**src/rtl/irq_pkg.sv**
```systemverilog
// Shared types and constants for the interrupt controller.
package irq_pkg;

  typedef enum logic [1:0] {
    IDLE    = 2'd0,
    REQ     = 2'd1,
    SERVICE = 2'd2
  } irq_state_e;

  localparam logic [1:0] CFG_MASK = 2'd0;
  localparam logic [1:0] CFG_PEND = 2'd1;
  localparam logic [1:0] CFG_BASE = 2'd2;
  localparam logic [1:0] CFG_STAT = 2'd3;

  localparam logic [7:0] VEC_BASE_RST = 8'hF0;

endpackage

```
**src/rtl/interrupt_controller_prio_enc.sv**
```systemverilog
// Fixed-priority encoder: the lowest set request index wins.
module prio_enc #(
  parameter int N    = 4,
  parameter int ID_W = 2
) (
  input  logic [N-1:0]    req_i,
  output logic [ID_W-1:0] idx_o,
  output logic            valid_o
);

  // Scan from the top down so the lowest set index is the last one written.
  always_comb begin
    idx_o   = '0;
    valid_o = |req_i;
    for (int i = N - 1; i >= 0; i--) begin
      if (req_i[i]) idx_o = ID_W'(i);
    end
  end

endmodule

```
**src/rtl/interrupt_controller.sv**
```systemverilog
// Interrupt controller: edge-detected pending sources, enable mask, fixed
// priority selection and an IDLE/REQ/SERVICE handshake with the processor.
module interrupt_controller
  import irq_pkg::*;
#(
  parameter int NUM_SRC   = 4,
  parameter int DATA_W    = 8,
  parameter int VEC_SHIFT = 2
) (
  input  logic               clk,
  input  logic               reset,
  input  logic [NUM_SRC-1:0] irq_src,
  input  logic               cfg_we,
  input  logic [1:0]         cfg_addr,
  input  logic [DATA_W-1:0]  cfg_wdata,
  output logic [DATA_W-1:0]  cfg_rdata,
  output logic               irq,
  output logic [DATA_W-1:0]  irq_vector,
  input  logic               irq_ack,
  input  logic               iret,
  output logic               in_service
);

  localparam int ID_W = (NUM_SRC > 1) ? $clog2(NUM_SRC) : 1;

  logic [NUM_SRC-1:0] src_q;
  logic [NUM_SRC-1:0] pend_q, pend_d;
  logic [DATA_W-1:0]  mask_q;
  logic [DATA_W-1:0]  base_q;
  irq_state_e         state_q;
  logic [ID_W-1:0]    id_q;
  logic               irq_q;
  logic               in_service_q;

  logic [NUM_SRC-1:0] rise;
  logic [NUM_SRC-1:0] w1c;
  logic [NUM_SRC-1:0] ack_clr;
  logic [NUM_SRC-1:0] active;
  logic [ID_W-1:0]    sel_id;
  logic               sel_valid;
  logic               ack_take;

  assign rise     = irq_src & ~src_q;
  assign active   = pend_q & mask_q[NUM_SRC-1:0];
  assign ack_take = (state_q == REQ) && irq_ack;

  prio_enc #(.N(NUM_SRC), .ID_W(ID_W)) u_prio (
    .req_i   (active),
    .idx_o   (sel_id),
    .valid_o (sel_valid)
  );

  // Pending next state: clears (W1C and ack) first, then new edges so a set wins.
  always_comb begin
    w1c     = '0;
    ack_clr = '0;
    if (cfg_we && (cfg_addr == CFG_PEND)) w1c = cfg_wdata[NUM_SRC-1:0];
    if (ack_take) ack_clr[id_q] = 1'b1;
    pend_d = (pend_q & ~w1c & ~ack_clr) | rise;
  end

  // Source history, pending latch and writable config registers.
  always_ff @(posedge clk) begin
    if (reset) begin
      src_q  <= '0;
      pend_q <= '0;
      mask_q <= '0;
      base_q <= DATA_W'(VEC_BASE_RST);
    end else begin
      src_q  <= irq_src;
      pend_q <= pend_d;
      if (cfg_we && (cfg_addr == CFG_MASK)) mask_q <= cfg_wdata;
      if (cfg_we && (cfg_addr == CFG_BASE)) base_q <= cfg_wdata;
    end
  end

  // Handshake FSM with registered irq / in_service; id is frozen outside IDLE.
  always_ff @(posedge clk) begin
    if (reset) begin
      state_q      <= IDLE;
      id_q         <= '0;
      irq_q        <= 1'b0;
      in_service_q <= 1'b0;
    end else begin
      case (state_q)
        IDLE: begin
          if (sel_valid) begin
            id_q    <= sel_id;
            state_q <= REQ;
            irq_q   <= 1'b1;
          end
        end
        REQ: begin
          if (irq_ack) begin
            state_q      <= SERVICE;
            irq_q        <= 1'b0;
            in_service_q <= 1'b1;
          end else if (!mask_q[id_q]) begin
            state_q <= IDLE;
            irq_q   <= 1'b0;
          end
        end
        SERVICE: begin
          if (iret) begin
            state_q      <= IDLE;
            in_service_q <= 1'b0;
          end
        end
        default: begin
          state_q      <= IDLE;
          irq_q        <= 1'b0;
          in_service_q <= 1'b0;
        end
      endcase
    end
  end

  logic [DATA_W-1:0] id_ext;
  assign id_ext     = DATA_W'(id_q);
  assign irq_vector = base_q + (id_ext << VEC_SHIFT);
  assign irq        = irq_q;
  assign in_service = in_service_q;

  // Combinational register read port.
  always_comb begin
    cfg_rdata = '0;
    case (cfg_addr)
      CFG_MASK: cfg_rdata = mask_q;
      CFG_PEND: cfg_rdata = DATA_W'(pend_q);
      CFG_BASE: cfg_rdata = base_q;
      CFG_STAT: cfg_rdata = DATA_W'({state_q, in_service_q, 1'b0, 4'(id_q)});
      default:  cfg_rdata = '0;
    endcase
  end

endmodule

```
**config.mk**
```make
export PLATFORM = ihp-sg13g2
export DESIGN_NAME = interrupt_controller
export DESIGN_NICKNAME = d
export VERILOG_FILES = /design/src/rtl/irq_pkg.sv /design/src/rtl/interrupt_controller_prio_enc.sv /design/src/rtl/interrupt_controller.sv
export SDC_FILE = /design/constraint.sdc
export NUM_CORES = 1
export LEC_CHECK = 0
export ABC_AREA = 1
export BUFFER_PORTS_ARGS = -buffer_cell sg13g2_buf_2
export CORE_MARGIN = 25
export CORE_UTILIZATION = 55
export DETAILED_ROUTE_END_ITERATION = 6
export HOLD_SLACK_MARGIN = 0.15
export PLACE_DENSITY = 0.78
export SLEW_MARGIN = 20
export SYNTH_ARGS = -nofsm -noshare
export SYNTH_HDL_FRONTEND = slang
export SYNTH_HIERARCHICAL = 1
export SYNTH_SLANG_ARGS = --single-unit
export TNS_END_PERCENT = 10
```
**constraint.sdc**
```tcl
create_clock -name clk -period 2 [get_ports clk]
set_clock_uncertainty 0.1 [all_clocks]
set_input_delay 0.1 -clock clk [delete_from_list [all_inputs] [get_ports clk]]
set_output_delay 0.1 -clock clk [all_outputs]
set_load 0.02 [all_outputs]
```
==> impl_metrics.toml, run 1 <==
[layout]
fin_cells = 315
design_area_mm2 = 0.00401
fin_nets = 334
utilization_pct = 76.1
layout_commonest_cell = "nand2_1"
drive_gt1_share_pct = 16.2
final_cell_mix = "41 x nand2_1, 37 x inv_1, 36 x buf_2"
fill_cells = 247
area_growth_pct = 33.0
antenna_cells = 0

[sta]
drv_fanout = 0
finalMaxSlewViolations = 0
min_period_ns = 1.49
rsz0062_at_grt = "no"
fin_crit_sh_pct = 74.5
hold_slack_ns = 0.189
worst_slack_ns = 0.509
max_freq_mhz = 671
finalHoldViolations = 0
worst_pin_slew_ns = 0.213
slew_headroom_pct = 91.5
setup_violations = 0
final.setup.tns_ns = 0

[clock_tree]
clk_pin_slew_ns = 0.04
cts-resized-gates = 0
cts_sinks = 30
clk_latency_ns = 0.22
cts_max_level = 3
postCtsSetupRepairBufs = 0
numCtsBuffers = 9
root_buffer = "buf_4"
cts_tree = "built"
holdBufCountCts = 20
clockBufferDepth = 2

[routing]
wl_metal4_um = 154
dr_wl_metal3_mm = 2.62
drc_errors = 0
wire_per_inst_um = 20.6
wl_metal2_mm = 3.71
dr.pass1.iters = 5
drtIter0Drc = 63
viasPerCell = 5.12
highest_layer = "Metal4"
dr_total_vias = 1614
wl_mm = 6.49
ant_nets = 0

[global_routing]
grt_pass1_vias = 1666
grt_pass1_wl_mm = 10.4
grt_max_degree = 9
track_usage_pct = 6.04
overflow = 0
antenna_found_initial = 0

[die]
taps = 0
die-area_mm2 = 0.0154
die_h_um = 124
dieWidth_um = 124
start_util_pct = 57.2
placeableCoreArea_mm2 = 0.00527
rows = 19
io_pins = 37

[synthesis]
synth_seq_cells = 30
synth_ff_type = "dfrbpq_1"
seq_area_frac_synth_pct = 48.7
ys.warnings.count = 4
syn_inst = 218
synthesis.area_mm2 = 0.00302
syn_avg_cell_area_um2 = 13.8
synth_cell_types = 21

[power_and_ir_drop]
sw_frac_of_total_pct = 18.8
leakagePower_nw = 102
ir_worst_vdd_uv = 4720
internal_power_mw = 1.08
pwr-share-comb_pct = 12.3
p_per_area_mw_per_mm2 = 332
power_frac_seq_pct = 64.5
share_clk_of_total_power_pct = 23.2
p_sw_mw = 0.250
finalPower_mw = 1.33

[worst_setup_path]
cp.required_ns = 1.80
reg2reg_slack_ns = 0.68
r2r_start = "state_q[1]"
cp_max_fo = 7
end_kind = "output pin"
crit_type = "reg -> out"
startpoint = "id_q[0]"
cp-start-kind = "register"
reg2reg_depth = 6
r2r-end = "pend_q[1]"
arrival_ns = 1.29

[place]
gp_congestion = 0.515
place_area_mm2 = 0.00354
post-place-ws_ns = 0.753
dpl.cell_count = 284
port_buffers = 36
dp_hpwl_mm = 5.14

[flow_run]
cap_violations = 0

[hold_path]
whs_path_depth = 2
hp-start = "mask_q[6]"
worstHoldEndpoint = "mask_q[6]"
min_path_type = "reg -> reg"

[run_status]
status = "finished, final reports clean"
==> power by group through the flow <==
stage	clock, mW	sequential (mW)	combinational, mW
floorplan	0	0.862	0.0854
global placement	0	0.866	0.136
detailed placement	0	0.867	0.139
CTS	0.312	0.859	0.163
global route	0.337	0.861	0.182
finish	0.310	0.859	0.164
==> per-layer routing <==
layer,vias to the layer above,track usage [%]
Metal4,0,0
Metal2,695,16.4
Metal3,37,8.67
Metal1,882,-
Metal5,-,0
==> synth_stat cells (all sizes together), types with 3 or more instances <==
cell / count / area share, %
nand3: 14 / 4.2
xnor2: 4 / 1.9
buf: 7 / 2.3
nand2b: 7 / 2.1
dfrbpq: 30 / 49
nand2: 42 / 10
nor2: 13 / 3.7
nor3: 3 / 0.90
nor2b: 6 / 1.8
a21oi: 27 / 8.1
o21ai: 22 / 6.6
inv: 35 / 6.3
==> cells by family after synthesis <==
logic type	count (synthesis)	share of synthesized area, %
AOI/OAI and AO/OA	51	15.5
buffers and inverters	42	8.60
DFF	30	48.7
xor gates and xnor gates	6	2.89
and+or+nand+nor	88	24.1
other	1	0.241
==> layout make-up <==
cell class / count / area (um^2) / share of cell area [%]
timing repair buffer: 64 / 711 / 17.7
inverter: 35 / 191 / 4.75
tie: 30 / 218 / 5.43
clock buffer: 9 / 131 / 3.26
sequential: 30 / 1470 / 36.6
clock inverter: 2 / 10.9 / 0.271
multi-input combinational: 145 / 1280 / 31.9
==> worst max-delay path by stage <==
stage / depth (start not counted) / slack, ns / end
after floorplan: 5 / 0.90 / irq_vector[7]
after global placement: 6 / 0.79 / irq_vector[7]
after detailed placement: 9 / 0.75 / base_q[5]
after CTS: 6 / 0.51 / irq_vector[7]
after global routing: 6 / 0.39 / irq_vector[7]
final: 6 / 0.51 / irq_vector[7]
==> flip-flops by register name, summed over array words and instances, names as in the netlist <==
register and flops:
mask_q 8, irq 1, base_q 8, pend_q 4, src_q 4, id_q 2, state_q 2, in_service 1
==> worst max-delay path, cell delays in order, from the launching register on <==
cell	delay (ns)
dfrbpq_1	0.26
nand2_1	0.12
o21ai_1	0.19
nand3_1	0.20
nor2_2	0.09
xnor2_1	0.10
buf_2	0.12
Power figures use the tool's default switching activity.
==> run 2: changes to the inputs <==
clock period = 1.4 ns   (was 2 ns; I/O delays follow)
==> run 2 against run 1 <==
Against the previous run: sequential share of layout area shrank 0.48 points; routed wire length shrank 1.0%; global-route usage shrank 0.22 points; non-clock buffer count grew 6; setup slack lost 0.43 ns; die area is the same; hold slack gained 0.00067 ns; critical path type unchanged; largest cell class unchanged.
==> impl_metrics.toml, run 2 (same netlist as run 1, synthesis figures left out) <==
[sta]
hold_slack_ns = 0.189
min_period_ns = 1.32
fin_crit_sh_pct = 94.6
worst_pin_slew_ns = 0.221
final.setup.tns_ns = 0
finalHoldViolations = 0
max_freq_mhz = 755
finalMaxSlewViolations = 0
setup_violations = 0
drv_fanout = 0
slew_headroom_pct = 91.2

[power_and_ir_drop]
leakagePower_nw = 100
ir_worst_vdd_uv = 5420
p_per_area_mw_per_mm2 = 465

[layout]
design_area_mm2 = 0.00408
area_growth_pct = 35.1
antenna_cells = 0
fin_nets = 340
final_cell_mix = "40 x nand2_1, 38 x buf_2, 37 x inv_1"
drive_gt1_share_pct = 17.4
fill_cells = 244
fin_cells = 321
layout_commonest_cell = "nand2_1"
largestRegisters = "base_q x8, mask_q x8"

[clock_tree]
cts_max_level = 3
root_buffer = "buf_4"
cts_tree = "built"
numCtsBuffers = 9
clockBufferDepth = 2
clk_latency_ns = 0.21
cts_sinks = 30
clk_pin_slew_ns = 0.04

[die]
io_pins = 37
die_h_um = 124
taps = 0
dieWidth_um = 124
die-area_mm2 = 0.0154
start_util_pct = 57.2
placeableCoreArea_mm2 = 0.00527
rows = 19

[routing]
dr.pass1.iters = 4
wl_mm = 6.42
drtIter0Drc = 82
dr_total_vias = 1616
wire_per_inst_um = 20.0
drc_errors = 0
viasPerCell = 5.03
ant_nets = 0

[worst_setup_path]
cp.required_ns = 1.23
cp_max_fo = 4
crit_top_cell = "xnor2_1"
crit_slowest_cell = "dfrbpq_1"
arrival_ns = 1.15
slowest_delay_ns = 0.21
path_buf_inv = 1
crit_type = "reg -> out"
end_kind = "output pin"
path_cells = "xnor2_1 > o21ai_1 > nand3_1 > nor2_2 > xnor2_1 > buf_2"
crit_family = "simple AND/OR/NAND/NOR gates"
cp-start-kind = "register"

[place]
dpl.cell_count = 284
port_buffers = 36
dp_hpwl_mm = 4.91
place_area_mm2 = 0.00354
gp_congestion = 0.513

[global_routing]
overflow = 0
grt_max_degree = 9
track_usage_pct = 5.82
grt_pass1_vias = 1677
grt_pass1_wl_mm = 10.1
antenna_found_initial = 0

[flow_run]
cap_violations = 0

[hold_path]
min_path_type = "reg -> reg"

[run_status]
status = "finished, final reports clean"
==> run 2: area by class of cell <==
type | instances | area (um^2) | area share, %
inverters | 35 | 191 | 4.67
tie cells | 30 | 218 | 5.34
clock inverters | 2 | 10.9 | 0.267
clock buffers | 9 | 131 | 3.21
multi-input cells | 145 | 1280 | 31.5
flip-flops and latches | 30 | 1470 | 36.2
repair buffers | 70 | 767 | 18.8
==> run 2: path summary, 6_finish.rpt <==
kind	startpoint	slack (ns)	cells after the start	end
min reg2reg	mask_q[7]	0.19	2	mask_q[7]
max reg2reg	state_q[1]	0.24	3	state_q[1]
max	base_q[3]	0.08	6	irq_vector[7]
min	mask_q[7]	0.19	2	mask_q[7]
==> run 2: where the power goes <==
part	switching (mW)	total, mW	internal (mW)
registers	0.0251	1.23	1.20
clock network	0.191	0.429	0.239
logic	0.127	0.235	0.109
==> run 2: worst reg2reg max path: cells and delay by family (launching register included) <==
kind	cells	stage delay, ns
DFF	1	0.21
buffers and inverters	1	0.39
and+or+nand+nor	1	0.23
AOI/OAI and AO/OA	1	0.13
==> run 2: through the flow <==
stage | total power, mW | setup slack (ns) | utilization, %
after floorplan | 1.35 | 0.332 | -
after global placement | 1.43 | 0.247 | 67.2
after detailed placement | 1.43 | 0.209 | 67.2
after CTS | 1.90 | 0.0438 | 76.6
after global routing | 1.97 | -0.0265 | 77.3
final | 1.89 | 0.0750 | 77.3
==> run 2: repair_timing <==
item	4_1_cts	5_1_grt
pin swaps	2	3
endpoints found under the hold margin	28	0
setup endpoints to repair	1	5
gates resized for setup	0	5
setup buffers	2	3
hold buffers	21	0
==> run 2: metal layers <==
metal   wire (um)  global-route usage [%]
Metal4        119                       0
Metal5          0                       0
Metal2       3700                    15.3
Metal3       2590                    8.74
==> run 3: changes to the inputs <==
CTS_BUF_LIST = sg13g2_buf_2   (was default)
==> run 3 against run 2 <==
Against the previous run: total power decreased by 6.1%; sequential power hardly changed; highest routed layer is now Metal5; largest cell class unchanged; non-clock buffer count stayed put; clock power down 26%; first-iteration DRC count is 1.2% higher; count of clock-buffer cells in the layout unchanged; maximum frequency is 2.2% lower; register-to-register slack gained 0.12 ns.
==> impl_metrics.toml, run 3 (same netlist as run 1, synthesis figures left out) <==
[sta]
rsz0062_at_grt = "yes"
drv_fanout = 0
max_freq_mhz = 738
min_period_ns = 1.36
worst_pin_slew_ns = 0.210
fin_crit_sh_pct = 96.8
finalHoldViolations = 0
finalMaxSlewViolations = 0
setup_violations = 0
hold_slack_ns = 0.192
slew_headroom_pct = 91.6

[worst_setup_path]
arrival_ns = 1.19
crit_slowest_cell = "dfrbpq_2"
cp-start-kind = "register"
crit_top_cell = "xnor2_1"
path_cells = "xnor2_1 > o21ai_1 > nand3_1 > nor2_2 > xnor2_1 > buf_2"
slowest_delay_ns = 0.22
end_kind = "output pin"
crit_type = "reg -> out"
crit_family = "simple AND/OR/NAND/NOR gates"
path_buf_inv = 1
cp.required_ns = 1.23
cp_max_fo = 7

[layout]
fill_cells = 248
fin_nets = 340
drive_gt1_share_pct = 17.4
antenna_cells = 0
layout_commonest_cell = "buf_2"
final_cell_mix = "45 x buf_2, 40 x nand2_1, 37 x inv_1"
regArea_mm2 = 0.00148
area_growth_pct = 33.1
fin_cells = 321
utilization_pct = 76.2
largestRegisters = "base_q x8, mask_q x8"
multi_input_area_mm2 = 0.00128

[routing]
dr_wl_metal3_mm = 2.57
ant_nets = 0
wl_metal4_um = 136
wl_metal2_mm = 3.73
dr.pass1.iters = 4
drc_errors = 0
drtIter0Drc = 83
wire_per_inst_um = 20.1
viasPerCell = 4.99
dr_total_vias = 1601
wl_mm = 6.44

[global_routing]
track_usage_pct = 5.91
antenna_found_initial = 0
grt_pass1_wl_mm = 10.2
overflow = 0
grt_max_degree = 9
grt_pass1_vias = 1677

[clock_tree]
cts_tree = "built"
clk_pin_slew_ns = 0.05
cts_max_level = 3
root_buffer = "buf_2"
numCtsBuffers = 9
cts_sinks = 30
clk_latency_ns = 0.24
clockBufferDepth = 2

[die]
die-area_mm2 = 0.0154
die_h_um = 124
rows = 19
io_pins = 37
placeableCoreArea_mm2 = 0.00527
taps = 0
dieWidth_um = 124
start_util_pct = 57.2

[power_and_ir_drop]
ir_worst_vdd_uv = 4010
p_per_area_mw_per_mm2 = 442
leakagePower_nw = 102
finalPower_mw = 1.78

[place]
dp_hpwl_mm = 4.91
port_buffers = 36
dpl.cell_count = 284
gp_congestion = 0.513

[hold_path]
min_path_type = "reg -> reg"

[run_status]
status = "finished, final reports clean"

[flow_run]
cap_violations = 0
==> run 3: final timing paths <==
check	cells past startpoint	endpoint	slack (ns)	from
setup / recovery	6	irq_vector[7]	0.04	id_q[1]
hold / removal	2	mask_q[7]	0.19	mask_q[7]
setup reg to reg	9	id_q[1]	0.36	pend_q[3]
hold reg to reg	2	mask_q[7]	0.19	mask_q[7]
==> run 3: final cells by class <==
class / count / area share [%]
repair buffers: 70 / 18.8
multi-input cells: 145 / 32.0
flip-flops and latches: 30 / 36.8
clock buffers: 9 / 2.03
clock inverters: 2 / 0.271
inverters: 35 / 4.74
tie cells: 30 / 5.42
==> run 3: worst reg2reg max path: cells and delay by family, from the launching register on <==
family / cells / stage delay [ns]
flip-flops: 1 / 0.21
AO/OA/AOI/OAI: 2 / 0.17
buffers and inverters: 3 / 0.20
AND/OR/NAND/NOR: 4 / 0.23
==> run 3: report_power, final <==
part | internal [mW] | switching (mW)
combinational | 0.108 | 0.127
clock | 0.130 | 0.187
sequential | 1.20 | 0.0249
==> run 3: metal layers <==
| layer | track usage, % | share of wire [%] |
|---|---|---|
| Metal5 | 0 | 0.11 |
| Metal3 | 8.78 | 40 |
| Metal2 | 15.7 | 58 |
| Metal4 | 0 | 2.1 |
==> run 3: timing repair <==
action	4_1_cts	5_1_grt
hold buffers	20	0
resized for setup	0	5
endpoints found under the hold margin	28	0
pin swaps	2	3
setup buffers	2	4
setup endpoints to repair	2	3
==> run 3: metrics by stage <==
stage | setup slack (ns) | cell area (um^2) | TNS (ns)
2_1_floorplan | 0.332 | 3230 | 0
5_1_grt | -0.0620 | 4020 | -0.109
4_1_cts | 0.0112 | 3980 | 0
3_3_place_gp | 0.247 | 3540 | 0
6_report | 0.0445 | 4020 | 0
3_5_place_dp | 0.209 | 3540 | 0
